`src/rtl/fifo_ctrl_if.sv`:
```
// Request/flag bundle between a FIFO user (master) and the fifo_ctrl pointer
// controller (slave), which also drives the register-file RAM addresses.
interface fifo_ctrl_if #(
   parameter int ADDR_WIDTH = 2
);
   logic                  i_wr;
   logic                  i_rd;
   logic                  i_clr_err;
   logic                  o_wr_en;
   logic [ADDR_WIDTH-1:0] o_w_addr;
   logic [ADDR_WIDTH-1:0] o_r_addr;
   logic                  o_rd_valid;
   logic                  o_full;
   logic                  o_empty;
   logic                  o_almost_full;
   logic                  o_almost_empty;
   logic [ADDR_WIDTH:0]   o_count;
   logic                  o_overflow;
   logic                  o_underflow;

   modport master (
      output i_wr, i_rd, i_clr_err,
      input  o_wr_en, o_w_addr, o_r_addr, o_rd_valid, o_full, o_empty,
             o_almost_full, o_almost_empty, o_count, o_overflow, o_underflow
   );

   modport slave (
      input  i_wr, i_rd, i_clr_err,
      output o_wr_en, o_w_addr, o_r_addr, o_rd_valid, o_full, o_empty,
             o_almost_full, o_almost_empty, o_count, o_overflow, o_underflow
   );
endinterface

```
`src/rtl/fifo_ctrl.sv`:
```
// Pointer and flag controller for a synchronous FIFO built around a register-file
// RAM with one-cycle registered read data (old word returned on same-address collision).
module fifo_ctrl #(
   parameter int ADDR_WIDTH    = 2,
   parameter int AFULL_THRESH  = 2**ADDR_WIDTH - 1,
   parameter int AEMPTY_THRESH = 1
) (
   input logic        i_clk,
   input logic        i_reset,
   fifo_ctrl_if.slave bus
);

   localparam int              PTR_W      = ADDR_WIDTH + 1;
   localparam logic [PTR_W-1:0] PTR_ZERO  = {PTR_W{1'b0}};
   localparam logic [PTR_W-1:0] PTR_ONE   = {{ADDR_WIDTH{1'b0}}, 1'b1};
   localparam logic [PTR_W-1:0] AFULL_LVL  = PTR_W'(AFULL_THRESH);
   localparam logic [PTR_W-1:0] AEMPTY_LVL = PTR_W'(AEMPTY_THRESH);

   logic [PTR_W-1:0] wr_ptr_r;
   logic [PTR_W-1:0] rd_ptr_r;
   logic             rd_valid_r;
   logic             overflow_r;
   logic             underflow_r;

   logic [PTR_W-1:0] wr_ptr_nxt_s;
   logic [PTR_W-1:0] rd_ptr_nxt_s;
   logic             overflow_nxt_s;
   logic             underflow_nxt_s;
   logic [PTR_W-1:0] count_s;
   logic             empty_s;
   logic             full_s;
   logic             rd_ok_s;
   logic             wr_ok_s;

   // Occupancy, flags and accept decisions from the registered pointers.
   always_comb begin
      count_s = wr_ptr_r - rd_ptr_r;
      empty_s = (wr_ptr_r == rd_ptr_r);
      full_s  = (wr_ptr_r[ADDR_WIDTH] != rd_ptr_r[ADDR_WIDTH]) &&
                (wr_ptr_r[ADDR_WIDTH-1:0] == rd_ptr_r[ADDR_WIDTH-1:0]);
      rd_ok_s = bus.i_rd & ~empty_s;
      // A pop in the same cycle frees the slot, so a push into a full FIFO is safe.
      wr_ok_s = bus.i_wr & (~full_s | rd_ok_s);
   end

   // Next pointer values; rejected requests leave the pointers untouched.
   always_comb begin
      if (wr_ok_s) begin
         wr_ptr_nxt_s = wr_ptr_r + PTR_ONE;
      end else begin
         wr_ptr_nxt_s = wr_ptr_r + PTR_ZERO;
      end
      if (rd_ok_s) begin
         rd_ptr_nxt_s = rd_ptr_r + PTR_ONE;
      end else begin
         rd_ptr_nxt_s = rd_ptr_r + PTR_ZERO;
      end
   end

   // Sticky error flags; a new error in the clearing cycle keeps the flag set.
   always_comb begin
      if (bus.i_wr & ~wr_ok_s) begin
         overflow_nxt_s = 1'b1;
      end else if (bus.i_clr_err) begin
         overflow_nxt_s = 1'b0;
      end else begin
         overflow_nxt_s = overflow_r;
      end
      if (bus.i_rd & ~rd_ok_s) begin
         underflow_nxt_s = 1'b1;
      end else if (bus.i_clr_err) begin
         underflow_nxt_s = 1'b0;
      end else begin
         underflow_nxt_s = underflow_r;
      end
   end

   // State registers with asynchronous reset.
   always_ff @(posedge i_clk or posedge i_reset) begin
      if (i_reset) begin
         wr_ptr_r    <= PTR_ZERO;
         rd_ptr_r    <= PTR_ZERO;
         rd_valid_r  <= 1'b0;
         overflow_r  <= 1'b0;
         underflow_r <= 1'b0;
      end else begin
         wr_ptr_r    <= wr_ptr_nxt_s;
         rd_ptr_r    <= rd_ptr_nxt_s;
         rd_valid_r  <= rd_ok_s;
         overflow_r  <= overflow_nxt_s;
         underflow_r <= underflow_nxt_s;
      end
   end

   // Output mapping; write enable is masked while reset holds the pointers.
   always_comb begin
      bus.o_wr_en        = wr_ok_s & ~i_reset;
      bus.o_w_addr       = wr_ptr_r[ADDR_WIDTH-1:0];
      bus.o_r_addr       = rd_ptr_r[ADDR_WIDTH-1:0];
      bus.o_rd_valid     = rd_valid_r;
      bus.o_full         = full_s;
      bus.o_empty        = empty_s;
      bus.o_almost_full  = (count_s >= AFULL_LVL);
      bus.o_almost_empty = (count_s <= AEMPTY_LVL);
      bus.o_count        = count_s;
      bus.o_overflow     = overflow_r;
      bus.o_underflow    = underflow_r;
   end

endmodule
```
`src/flat_wrapper.sv`:
```
// flat-port wrapper written by rule: the top's interface ports become plain ports
module fifo_ctrl_flat 
#(
   parameter int ADDR_WIDTH    = 2,
   parameter int AFULL_THRESH  = 2**ADDR_WIDTH - 1,
   parameter int AEMPTY_THRESH = 1
)
  (i_clk, i_reset, bus_i_wr, bus_i_rd, bus_i_clr_err, bus_o_wr_en, bus_o_w_addr, bus_o_r_addr, bus_o_rd_valid, bus_o_full, bus_o_empty, bus_o_almost_full, bus_o_almost_empty, bus_o_count, bus_o_overflow, bus_o_underflow);
  fifo_ctrl_if #(.ADDR_WIDTH(ADDR_WIDTH)) bus_i ();
  input logic i_clk;
  input logic i_reset;
  input wire logic [$bits(bus_i.i_wr)-1:0] bus_i_wr;
  input wire logic [$bits(bus_i.i_rd)-1:0] bus_i_rd;
  input wire logic [$bits(bus_i.i_clr_err)-1:0] bus_i_clr_err;
  output wire logic [$bits(bus_i.o_wr_en)-1:0] bus_o_wr_en;
  output wire logic [$bits(bus_i.o_w_addr)-1:0] bus_o_w_addr;
  output wire logic [$bits(bus_i.o_r_addr)-1:0] bus_o_r_addr;
  output wire logic [$bits(bus_i.o_rd_valid)-1:0] bus_o_rd_valid;
  output wire logic [$bits(bus_i.o_full)-1:0] bus_o_full;
  output wire logic [$bits(bus_i.o_empty)-1:0] bus_o_empty;
  output wire logic [$bits(bus_i.o_almost_full)-1:0] bus_o_almost_full;
  output wire logic [$bits(bus_i.o_almost_empty)-1:0] bus_o_almost_empty;
  output wire logic [$bits(bus_i.o_count)-1:0] bus_o_count;
  output wire logic [$bits(bus_i.o_overflow)-1:0] bus_o_overflow;
  output wire logic [$bits(bus_i.o_underflow)-1:0] bus_o_underflow;
  assign bus_i.i_wr = bus_i_wr;
  assign bus_i.i_rd = bus_i_rd;
  assign bus_i.i_clr_err = bus_i_clr_err;
  assign bus_o_wr_en = bus_i.o_wr_en;
  assign bus_o_w_addr = bus_i.o_w_addr;
  assign bus_o_r_addr = bus_i.o_r_addr;
  assign bus_o_rd_valid = bus_i.o_rd_valid;
  assign bus_o_full = bus_i.o_full;
  assign bus_o_empty = bus_i.o_empty;
  assign bus_o_almost_full = bus_i.o_almost_full;
  assign bus_o_almost_empty = bus_i.o_almost_empty;
  assign bus_o_count = bus_i.o_count;
  assign bus_o_overflow = bus_i.o_overflow;
  assign bus_o_underflow = bus_i.o_underflow;
  fifo_ctrl #(.ADDR_WIDTH(ADDR_WIDTH), .AFULL_THRESH(AFULL_THRESH), .AEMPTY_THRESH(AEMPTY_THRESH)) u_core (.i_clk(i_clk), .i_reset(i_reset), .bus(bus_i));
endmodule
```
`config.mk`:
```
export PLATFORM = ihp-sg13g2
export DESIGN_NAME = fifo_ctrl_flat
export DESIGN_NICKNAME = d
export VERILOG_FILES = /design/src/rtl/fifo_ctrl_if.sv /design/src/rtl/fifo_ctrl.sv /design/src/flat_wrapper.sv
export SDC_FILE = /design/constraint.sdc
export NUM_CORES = 1
export LEC_CHECK = 0
export ABC_CLOCK_PERIOD_IN_PS = 1000
export BUFFER_PORTS_ARGS = -buffer_cell sg13g2_buf_2
export CORE_AREA = 18 18 81 84
export CTS_CLUSTER_DIAMETER = 80
export DETAILED_ROUTE_END_ITERATION = 12
export DIE_AREA = 0 0 99 102
export PLACE_DENSITY = 0.5
export REMOVE_ABC_BUFFERS = 1
export SYNTH_ARGS = -nofsm -noshare
export SYNTH_HDL_FRONTEND = slang
export SYNTH_SLANG_ARGS = --single-unit
```
`constraint.sdc`:
```
create_clock -name i_clk -period 1 [get_ports i_clk]
set_input_delay 0.05 -clock i_clk [delete_from_list [all_inputs] [get_ports i_clk]]
set_output_delay 0.05 -clock i_clk [all_outputs]
set_load 0.02 [all_outputs]
```
# ---- After elaboration in Yosys (flattened, before gate mapping)
# Cells that the tools add are included.
dict set report classes {
  n_addsub 3
  mul 0
  div_mod_pow 0
  n_lt_le_gt_ge 2
  eq_ne 3
  shift 0
  muxes 3
  bitwise 11
  reduce_logical 3
}
# cell n
set op_table {}
lappend op_table {{adder 3 x 1 -> 3 bit, second input constant} 2}
lappend op_table {{AND 1 bit} 5}
lappend op_table {{inverter 1 bit} 5}
lappend op_table {{nonzero test 2 bit} 2}
lappend op_table {{equality test 3 bit} 1}
lappend op_table {{>= comparator 3 x 2 -> 1 bit, second input constant} 1}
lappend op_table {{<= comparator 3 x 1 -> 1 bit, second input constant} 1}
lappend op_table {{two-way mux 1 bit} 3}
lappend op_table {{subtractor 3 bit} 1}
lappend op_table {{equality test 2 bit} 1}
lappend op_table {{logical AND 1 bit} 1}
lappend op_table {{inequality test 1 bit} 1}
lappend op_table {{bitwise OR 1 bit} 1}
dict set report totals {
  ff_bits 9
  latch_bits 0
  ram_bits 0
  mem_bits_ro 0
  out_inout_bits 15
  n_memories 0
}

# ---- Depth between registers and ports, before layout
# Gate-level depths: netlist of run 1.
dict set report logic_depth {
  depth_word 8
  depth_mapped 4
}

# ---- Worst setup path after synthesis of run 1
# No wires, ideal clock.
dict set report synth_path {
  path_kind {reg-to-output}
  start {register u_core.wr_ptr_r[1]}
  end {output port bus_o_almost_full}
  arrival_time_ps 868
  required_time_ps 950
  slack_ps 82
  stages_incl_launch_ff 4
  n_path_buf 0
  cell_sequence {dfrbpq_1 -> xnor2_1 -> xor2_1 -> a21o_1}
}
dict set report synth_via {
  elab_chain_cells 2
}
# item line
set synth_lines {}
lappend synth_lines {{start: declaration} fifo_ctrl.sv:19} ;# logic [PTR_W-1:0] wr_ptr_r;
lappend synth_lines {{start signal: assignment} fifo_ctrl.sv:87} ;# wr_ptr_r <= wr_ptr_nxt_s;
lappend synth_lines {{subtractor 3 bit} fifo_ctrl.sv:37} ;# count_s = wr_ptr_r - rd_ptr_r;
lappend synth_lines {{named net bus_o_count[1]} flat_wrapper.sv:23} ;# output wire logic [$bits(bus_i.o_count)-1:0] bus_o_count;
lappend synth_lines {{>= comparator 3 x 2 -> 1 bit} fifo_ctrl.sv:103} ;# bus.o_almost_full = (count_s >= AFULL_LVL);
lappend synth_lines {{end: declaration} flat_wrapper.sv:21} ;# output wire logic [$bits(bus_i.o_almost_full)-1:0] bus_o_almost_full;
# The timed path passes the listed nets, and every way through them passes these cells.

# ---- Final worst setup path of run 1
dict set report layout_path {
  start {register u_core.wr_ptr_r[0]}
  end {output port bus_o_almost_full}
}
dict set report layout_via {
  elab_chain_cells 2
}
# item line
set layout_lines {}
lappend layout_lines {{subtractor 3 bit} fifo_ctrl.sv:37}
lappend layout_lines {{>= comparator 3 x 2 -> 1 bit} fifo_ctrl.sv:103}
# Every way passes these cells.

==> results.md, run 1 <==
* Clock Sinks at 9
* Aggregate global routing overflow at 0
* Hold Slack at 0.08012 ns
* Register Area at 450.0 sq um
* Ranking of synthesized cells by area: dfrbpq_1, xnor2_1, inv_1
* Unrepaired setup endpoints after global routing: true
* Tightest Hold Check Type: primary input to flop
* Starting Density at 22.67%
* Mux cell area share after synthesis at 0%
* Die height at 102 um
* Maxcap violations at 0
* Synth area leader: dfrbpq_1
* Number of tapcells at 0
* Core area at 0.004010 sq mm
* Simple-gate portion of the synthesized area at 18.96%
* Area Overhead vs Synth at 46.11%
* Placer Congestion at 0.4355
* Hold depth at 3
* CTS tree: done
* Max clock buf depth at 2
* FILL cells at 285
* Synth top area share at 48.50%
* Final worst slack at -0.05373 ns
* Root Buffer: buf_2
* Cell Area, Synth at 909.0 sq um
* Pin count of the biggest net entering global routing at 8
* Register area share after synthesis at 48.50%
* Worst Setup End Kind: output pin
* Status: finished, violations left
* Worst Max-Slew Pin Slew at 0.1971 ns
* CP peak stage delay at 0.21 ns
* Clock skew at 0.005238 ns
* Residual DRC at 0
* Vias per cell at 4.681
* Reg2reg path depth at 6
* Vias after detailed routing at 440
* Nets@finish at 100
* Startpoint Class: flop
* Count of cell types in the netlist at 16
* Die X at 99 um
* Metal3 wire len at 721 um
* CP most frequent cell: buf_8
* Worst-path cell chain: buf_8, nand2b_1, buf_1, xor2_1, a21o_1, buf_8
* Slowest CP cell: dfrbpq_2
* Wire per inst at 20.84 um
* CP required at 0.95 ns
* Port Buffers at 19
* Max Freq at 949.0 MHz
* Wl on Metal2 at 1233 um
* Largest family of logic cells by synthesized area: simple AND/OR/NAND/NOR gates
* Post-synth top cells: dfrbpq_1, xnor2_1, inv_1
* Synth Flop Type: dfrbpq_1
* DP Wirelength at 1588 um
* CTS hold repair buffers at 0
* Wire length on Metal4 at 4 um
* Ant diodes at 0
* Number of global-route vias before repair at 482
* First-pass GRT wire length at 2944 um
* Area of the multi-input gates at 404.6 sq um
* Yosys reg bits at 9
* Compound-Gate Fraction of Synth Area at 6.986%
* Synth Instances at 58
* GRT Total Usage at 2.774%
* Final hold viol count at 0
* Crit path time final at 1.054 ns
* Clk slew on worst S/H paths at 0.06 ns
* Util after Layout at 33.12%
* Period utilisation layout at 105.4%
* Slew headroom at 92.14%
* Cell row count at 17
* Die Area at 0.01010 sq mm
* Violated checks: negative setup slack
* Drt total wl at 1959 um
* Crit Path Class: flop to output pin
* Pins over their fanout limit at 0
* Initial antenna violation count at 0
* Drt pass-1 iters at 4
* XOR/XNOR Fraction of Synth Area at 17.56%
* Max Fanout on Critical Path at 3
* Final ANT Viol Nets at 0
* Initial DRC Count at 24
* Ports at 20
* Htree depth at 1
* Share of cells above drive strength 1 at 41.49%
* Slew Limit Fails at 0
* Worst skew pair latency at 0.16 ns
* Clock buffer count from CTS at 3
* Syn avg cell area at 15.67 sq um
* Synth Warn # at 1
* Critical path arrival at 1.00 ns
* Final setup vio count at 1
## critical path: cells and delay by family, from the launching register on
kind / cells / cell delay (ns)
flops: 1 / 0.21
compound gates: 1 / 0.16
buf+inv: 3 / 0.25
simple gates: 1 / 0.10
xor+xnor: 1 / 0.12
## sequential cells by signal, summed over array words and instances, names as in the netlist
name                    count
u_core.bus.o_rd_valid       1
u_core.rd_ptr_r             3
u_core.bus.o_overflow       1
u_core.wr_ptr_r             3
u_core.bus.o_underflow      1
## area by class of cell
cell class | count | share of cell area, %
multi-input combinational | 37 | 30.46
sequential | 9 | 33.88
clock buffer | 3 | 2.049
timing repair buffer | 36 | 29.78
inverter | 8 | 3.415
clock inverter | 1 | 0.4098
## cell usage in the layout, fill, tap and decap left out, types with 2 or more instances in the layout
cell      synthesis  layout
buf_1             4       8
buf_2             0      24
buf_4             0       2
buf_8             0       5
dfrbpq_1          9       4
dfrbpq_2          0       5
inv_1             8       8
nand2_1           4       4
nand2b_1          4       4
nand3_1           4       4
nand4_1           2       2
nor2_1            3       3
o21ai_1           3       3
xnor2_1           9       9
xor2_1            2       2
## what timing repair did
action                                  in CTS  in global routing
cloned                                       0                  0
endpoints found under the setup margin       4                  9
resized for setup                            8                 15
setup buffers                                3                  4
pin swaps                                    2                  9
## metal layers
metal,share of wire (%),vias up,track usage (%)
Metal1,-,261,-
Metal4,0.20,0,0
Metal2,63,177,7.240
Metal3,37,2,4.162
Metal5,0,-,0
## cells by family after synthesis
group                  after synthesis
AND/OR/NAND/NOR                     20
buffers and inverters               12
XOR/XNOR                            11
flip-flops                           9
AO/OA/AOI/OAI                        6
## worst paths after layout
kind / startpoint / end / slack, ns
min in group asynchronous: i_reset / u_core.wr_ptr_r[0] / 0.25
min: bus_i_rd / u_core.bus.o_rd_valid / 0.08
max: u_core.wr_ptr_r[0] / bus_o_almost_full / -0.05
min reg2reg: u_core.bus.o_overflow / u_core.bus.o_overflow / 0.29
max reg2reg: u_core.wr_ptr_r[1] / u_core.wr_ptr_r[2] / 0.06
max in group asynchronous: i_reset / u_core.bus.o_rd_valid / 0.59
## per-stage QoR
step | TNS [ns] | area [sq um] | std cells | setup slack (ns)
detailed placement | 0 | 1125 | 83 | 0.07489
global placement | 0 | 1125 | 83 | 0.08891
CTS | -0.07451 | 1207 | 90 | -0.05076
finish | -0.05373 | 1328 | 94 | -0.05373
global route | -0.3985 | 1328 | 94 | -0.1205
floorplan | 0 | 880.0 | 54 | 0.008298
Power of run 1 is left out: the tool's default activity adds up to more than one toggle a clock period on the data nets, which glitch-free logic cannot reach.
==> run 2, diff against run 1 <==
Settings changed: ABC_AREA set to 1, GPL_TIMING_DRIVEN set to 0, PLACE_DENSITY 0.5 to 0.52, SETUP_SLACK_MARGIN set to 0.2.
==> run 2 against run 1 <==
Against the previous run: the run still ends with negative setup slack unresolved; die area unchanged; critical path type unchanged; final cell count increased by 13%; largest cell class is now multi-input gates; first-iteration DRC count increased by 50%; count of clock-buffer cells in the layout unchanged; final area increased by 4.2%; hold slack got worse by 0.065 ns.
==> results.md, run 2 <==
* Die X at 99 um (unchanged)
* Root Buffer: buf_2
* Critical path arrival at 0.97 ns (-0.03 ns)
* Final worst slack at -0.01766 ns (+0.03607 ns)
* Synth Flop Type: dfrbpq_1
* Clock skew at 0.004214 ns (-0.001023 ns)
* Design Area, Final at 0.001384 sq mm (+4.2%)
* Drt total wl at 2149 um (+9.7%)
* Clock Sinks at 9 (unchanged)
* Crit path time final at 1.018 ns (-0.03607 ns)
* Clk slew on worst S/H paths at 0.06 ns (about the same)
* Period utilisation layout at 101.8% (-3.6 points)
* Slowest CP cell: dfrbpq_2
* CP most frequent cell: buf_2
* Residual DRC at 0 (unchanged)
* Worst Max-Slew Pin Slew at 0.2278 ns (+0.03074 ns)
* Post-synth top cells: nand2_1, dfrbpq_1, xnor2_1
* Most numerous cell in the Yosys netlist: nand2_1
* Cell Area, Synth at 987.0 sq um (+8.6%)
* Initial DRC Count at 36 (+50%)
* CTS tree: done
* Clock buffer count from CTS at 3 (unchanged)
* Vias per cell at 4.783 (+2.2%)
* Area Overhead vs Synth at 40.26%
* Final hold viol count at 0 (unchanged)
* Syn avg cell area at 14.73 sq um (-6.0%)
* Core area at 0.004010 sq mm (unchanged)
* Dpl cell area at 0.001114 sq mm (-0.97%)
* Starting Density at 24.62% (+1.9 points)
* GRT Total Usage at 2.952% (+0.18 points)
* Max Freq at 982.6 MHz (+3.5%)
* Worst path bufs/invs at 3 (unchanged)
* Worst Setup End Kind: output pin
* Ports at 20 (unchanged)
* Final setup vio count at 2 (+1)
* Die Area at 0.01010 sq mm (unchanged)
* Startpoint Class: flop
* Vias after detailed routing at 507 (+15%)
* Most common cell after layout, fill and taps aside: buf_2
* Placed Cells at 82 (-1.2%)
* Max clock buf depth at 2 (unchanged)
* Nets@finish at 112 (+12%)
* Status: finished, violations left
* First-pass GRT wire length at 3117 um (+5.9%)
* Slew headroom at 90.91% (-1.2 points)
* CP required at 0.95 ns (about the same)
* Initial antenna violation count at 0 (unchanged)
* Htree depth at 1 (unchanged)
* Final ANT Viol Nets at 0 (unchanged)
* Synth top area share at 44.67% (-3.8 points)
* Port Buffers at 19 (unchanged)
* Tightest Hold Check Type: primary input to flop
* Pins over their fanout limit at 0 (unchanged)
* Ranking of synthesized cells by area: dfrbpq_1, xnor2_1, nand2_1
* Yosys reg bits at 9 (unchanged)
* Commonest non-fill, non-tap cells in the layout: buf_2, buf_1, nand2_1
* FILL cells at 280 (-1.8%)
* Top Registers: u_core.rd_ptr_r x3, u_core.wr_ptr_r x3
* Synth Instances at 67 (+16%)
* Cell row count at 17 (unchanged)
* DP Wirelength at 1474 um (-7.2%)
* Wire per inst at 20.27 um (-2.7%)
* Max Fanout on Critical Path at 3 (unchanged)
* Violated checks: negative setup slack
* Aggregate global routing overflow at 0 (unchanged)
* Synth area leader: dfrbpq_1
* Count of cell types in the netlist at 13 (-3)
* Die height at 102 um (unchanged)
* CP delay by family, top: buffers and inverters
* Unrepaired setup endpoints after global routing: true
* Worst skew pair latency at 0.16 ns (about the same)
* Number of global-route vias before repair at 467 (-3.1%)
* Share of cells above drive strength 1 at 40.57% (-0.92 points)
* Maxcap violations at 0 (unchanged)
* Register area share after synthesis at 44.67% (-3.8 points)
* CP peak stage delay at 0.21 ns (about the same)
* Crit Path Class: flop to output pin
* Worst-path cell chain: xor2_1, buf_2, buf_1, xnor2_1, nor2_1, buf_2
* Drt pass-1 iters at 4 (unchanged)
* CTS hold repair buffers at 0 (unchanged)
* Pin count of the biggest net entering global routing at 9 (+1)
* Post-Layout Cell Count at 106 (+13%)
* Ant diodes at 0 (unchanged)
* Slew Limit Fails at 0 (unchanged)
* Number of tapcells at 0 (unchanged)
* Placer Congestion at 0.4973 (+14%)
* Synth Warn # at 1 (unchanged)
run 2: changes by cell type in the layout (fill, tap and decap cells not counted), sizes merged, moves of 2 or more:
| cell | change |
|---|---|
| nand2b | -2 |
| o21ai | +3 |
| nand4 | -2 |
| nor2 | +2 |
| buf | +4 |
| nand2 | +11 |
| xor2 | +3 |
run 2: final timing paths:
check / start / end / slack (ns) / cells after the start
setup / recovery: u_core.wr_ptr_r[2] / bus_o_almost_empty / -0.02 / 6
hold / removal: bus_i_clr_err / u_core.bus.o_underflow / 0.01 / 2
setup reg to reg: u_core.rd_ptr_r[2] / u_core.rd_ptr_r[0] / -0.01 / 7
hold reg to reg: u_core.bus.o_underflow / u_core.bus.o_underflow / 0.30 / 2
max in group asynchronous: i_reset / u_core.wr_ptr_r[0] / 0.60 / 3
min in group asynchronous: i_reset / u_core.rd_ptr_r[2] / 0.10 / 2
run 2: cell type report:
type                       count  area [sq um]  share of cell area [%]
multi-input combinational     46         480.8                   34.73
inverter                       7         41.73                   3.014
clock inverter                 1         5.443                  0.3932
clock buffer                   3         27.22                   1.966
timing repair buffer          40         377.4                   27.26
sequential                     9         451.8                   32.63
run 2: what timing repair did:
| item | in CTS | in global routing |
|---|---|---|
| resized for setup | 19 | 1 |
| endpoints found under the setup margin | 17 | 17 |
| setup buffers | 14 | 6 |
| pin swaps | 15 | 6 |
run 2: cells by family (layout without fill, tap and decap cells):
family	after synthesis	after routing	share of synthesized area, %
xor gates and xnor gates	13	13	19.12
DFF	9	9	44.67
and+or+nand+nor	27	27	21.51
AOI/OAI and AO/OA	6	6	5.515
buffers and inverters	12	51	9.191
run 2: per-stage QoR:
stage / worst slack [ns] / TNS (ns) / utilization, % / hold WS [ns]
final: -0.01766 / -0.02396 / 34.52 / 0.01472
after CTS: -0.004698 / -0.004698 / 33.35 / 0.02740
after global placement: -0.06108 / -0.3029 / 27.60 / 0.1896
after global routing: -0.07997 / -0.5380 / 34.52 / 0.01249
after floorplan: -0.05766 / -0.2574 / - / 0.1238
after detailed placement: -0.07766 / -0.4402 / 27.78 / 0.1972
run 2: worst register-to-register path, stage delays in order (launching register included):
cell and delay [ns]:
dfrbpq_2 0.20, xor2_1 0.12, buf_1 0.09, buf_1 0.07
buf_2 0.08, o21ai_1 0.09, buf_2 0.14, xnor2_1 0.10
run 2: layer usage:
metal   up-vias  wire (um)  part of all wire [%]  global-route usage (%)
Metal3        6        851                    40                   4.608
Metal2      216       1284                    60                   7.475
Metal5        -          0                     0                       0
Metal4        0         13                  0.60                       0
Metal1      285          -                     -                       -
Power of run 2 is left out for the same reason.
==> run 3, diff against run 2 <==
Settings changed: SKIP_LAST_GASP set to 1.
==> run 3 against run 2 <==
Against the previous run: the flow now finishes without violations; clock skew shrank 0.0023 ns; highest routed layer is now Metal3; fmax grew 2.2%; global-route usage is essentially flat; sequential cell count is the same; first-iteration DRC count shrank 17%; core utilization shrank 2.0 points; register-to-register slack gained 0.05 ns.
==> results.md, run 3 (synthesis gave the netlist of run 2 again) <==
* Status: completed
* Worst setup path start: u_core.rd_ptr_r[1]
* CP delay by family, top: XOR/XNOR gates
* Register Area at 451.8 sq um (unchanged)
* Top Registers: u_core.rd_ptr_r x3, u_core.wr_ptr_r x3
* Clk slew on worst S/H paths at 0.06 ns (about the same)
* Die height at 102 um (unchanged)
* Ant diodes at 0 (unchanged)
* Max clock buf depth at 2 (unchanged)
* Worst Max-Slew Pin Slew at 0.2271 ns (-0.0007041 ns)
* Initial antenna violation count at 0 (unchanged)
* Nets@finish at 107 (-4.5%)
* Util after Layout at 32.53% (-2.0 points)
* Startpoint Class: flop
* Tightest Hold Check Type: primary input to flop
* Root Buffer: buf_2
* Drt pass-1 iters at 2 (-2)
* Max Fanout on Critical Path at 4 (+1)
* Worst-path cell chain: xor2_1, o21ai_1, xnor2_1, nor2_1, buf_2
* Vias per cell at 4.762 (-0.43%)
* Slew headroom at 90.94% (about the same)
* Max Freq at 1004 MHz (+2.2%)
* Initial DRC Count at 30 (-17%)
* Final hold viol count at 0 (unchanged)
* GRT Total Usage at 2.931% (-0.021 points)
* Final setup vio count at 0 (-2)
* Drt total wl at 2048 um (-4.7%)
* Aggregate global routing overflow at 0 (unchanged)
* Slowest CP cell: dfrbpq_2
* Number of global-route vias before repair at 463 (-0.86%)
* CTS tree: done
* Most common cell after layout, fill and taps aside: buf_2
* Htree depth at 1 (unchanged)
* Vias after detailed routing at 481 (-5.1%)
* DP Wirelength at 1474 um (unchanged)
* Residual DRC at 0 (unchanged)
* Share of cells above drive strength 1 at 37.62% (-2.9 points)
* Worst path bufs/invs at 1 (-2)
* FILL cells at 286 (+2.1%)
* Area of the multi-input gates at 469.9 sq um (-2.3%)
* Worst skew pair latency at 0.16 ns (about the same)
* Worst Hold Launch: bus_i_clr_err
* Crit Path Class: flop to output pin
* Worst Setup End Kind: output pin
* Pin count of the biggest net entering global routing at 9 (unchanged)
* First-pass GRT wire length at 3081 um (-1.2%)
* Core area at 0.004010 sq mm (unchanged)
* Unrepaired setup endpoints after global routing: true
* Critical path arrival at 0.95 ns (-0.02 ns)
* Wire per inst at 20.28 um (about the same)
* Crit path time final at 0.9961 ns (-0.02159 ns)
* CP required at 0.95 ns (about the same)
* Commonest non-fill, non-tap cells in the layout: buf_2, nand2_1, buf_1
* CP peak stage delay at 0.22 ns (about the same)
* Die X at 99 um (unchanged)
* Slew Limit Fails at 0 (unchanged)
* Placer Congestion at 0.4973 (unchanged)
* Clock skew at 0.001892 ns (-0.002323 ns)
* Cell row count at 17 (unchanged)
* Design Area, Final at 0.001305 sq mm (-5.8%)
* Clock Sinks at 9 (unchanged)
* Dpl cell area at 0.001114 sq mm (unchanged)
* Pins over their fanout limit at 0 (unchanged)
* CTS hold repair buffers at 0 (unchanged)
* Area Overhead vs Synth at 32.17%
* Period utilisation layout at 99.61% (-2.2 points)
* Clock buffer count from CTS at 3 (unchanged)
* Final ANT Viol Nets at 0 (unchanged)
* Die Area at 0.01010 sq mm (unchanged)
* R2R Path Start: u_core.wr_ptr_r[0]
* Starting Density at 24.62% (unchanged)
* Ports at 20 (unchanged)
* Port Buffers at 19 (unchanged)
* Number of tapcells at 0 (unchanged)
* Placed Cells at 82 (unchanged)
* Maxcap violations at 0 (unchanged)
* Post-Layout Cell Count at 101 (-4.7%)
[run 3: stage by stage]
stage           TNS [ns]  setup WS, ns  hold slack, ns
3_3_place_gp     -0.3029      -0.06108          0.1896
5_1_grt          -0.4031      -0.07997         0.01249
2_1_floorplan    -0.2574      -0.05766          0.1238
6_report               0      0.003928         0.01530
3_5_place_dp     -0.4402      -0.07766          0.1972
4_1_cts        -0.004698     -0.004698         0.02740
[run 3: worst reg2reg max path: stages (launching register included)]
cell and delay, ns:
dfrbpq_2 0.22, buf_1 0.08, xnor2_1 0.10, nand2_2 0.10, o21ai_1 0.12, buf_2 0.13, nand2_1 0.06, o21ai_1 0.04
[run 3: timing repair]
item	4_1_cts	5_1_grt
setup endpoints to repair	17	17
setup buffers	14	1
gates resized for setup	13	1
pin swaps	13	4
[run 3: path summary, 6_finish.rpt]
path | end | slack [ns] | cells past startpoint
worst max-delay path | bus_o_almost_empty | 0.004 | 5
worst min-delay path | u_core.bus.o_underflow | 0.02 | 2
worst max register to register | u_core.rd_ptr_r[1] | 0.04 | 7
worst min register to register | u_core.bus.o_underflow | 0.30 | 2
max in group asynchronous | u_core.bus.o_rd_valid | 0.61 | 3
min in group asynchronous | u_core.rd_ptr_r[2] | 0.10 | 2
[run 3: metal layers]
metal	routed length [um]	share of wire, %	track usage [%]
Metal2	1219	60	7.381
Metal3	829	40	4.608
Metal4	0	0	0
Metal5	0	0	0
[run 3: cell type report]
type,count,share of cell area (%)
repair buffers,35,23.78
clock inverters,1,0.4172
clock buffers,3,2.086
flip-flops and latches,9,34.63
multi-input cells,46,36.02
inverters,7,3.060
Power of run 3 is left out for the same reason.
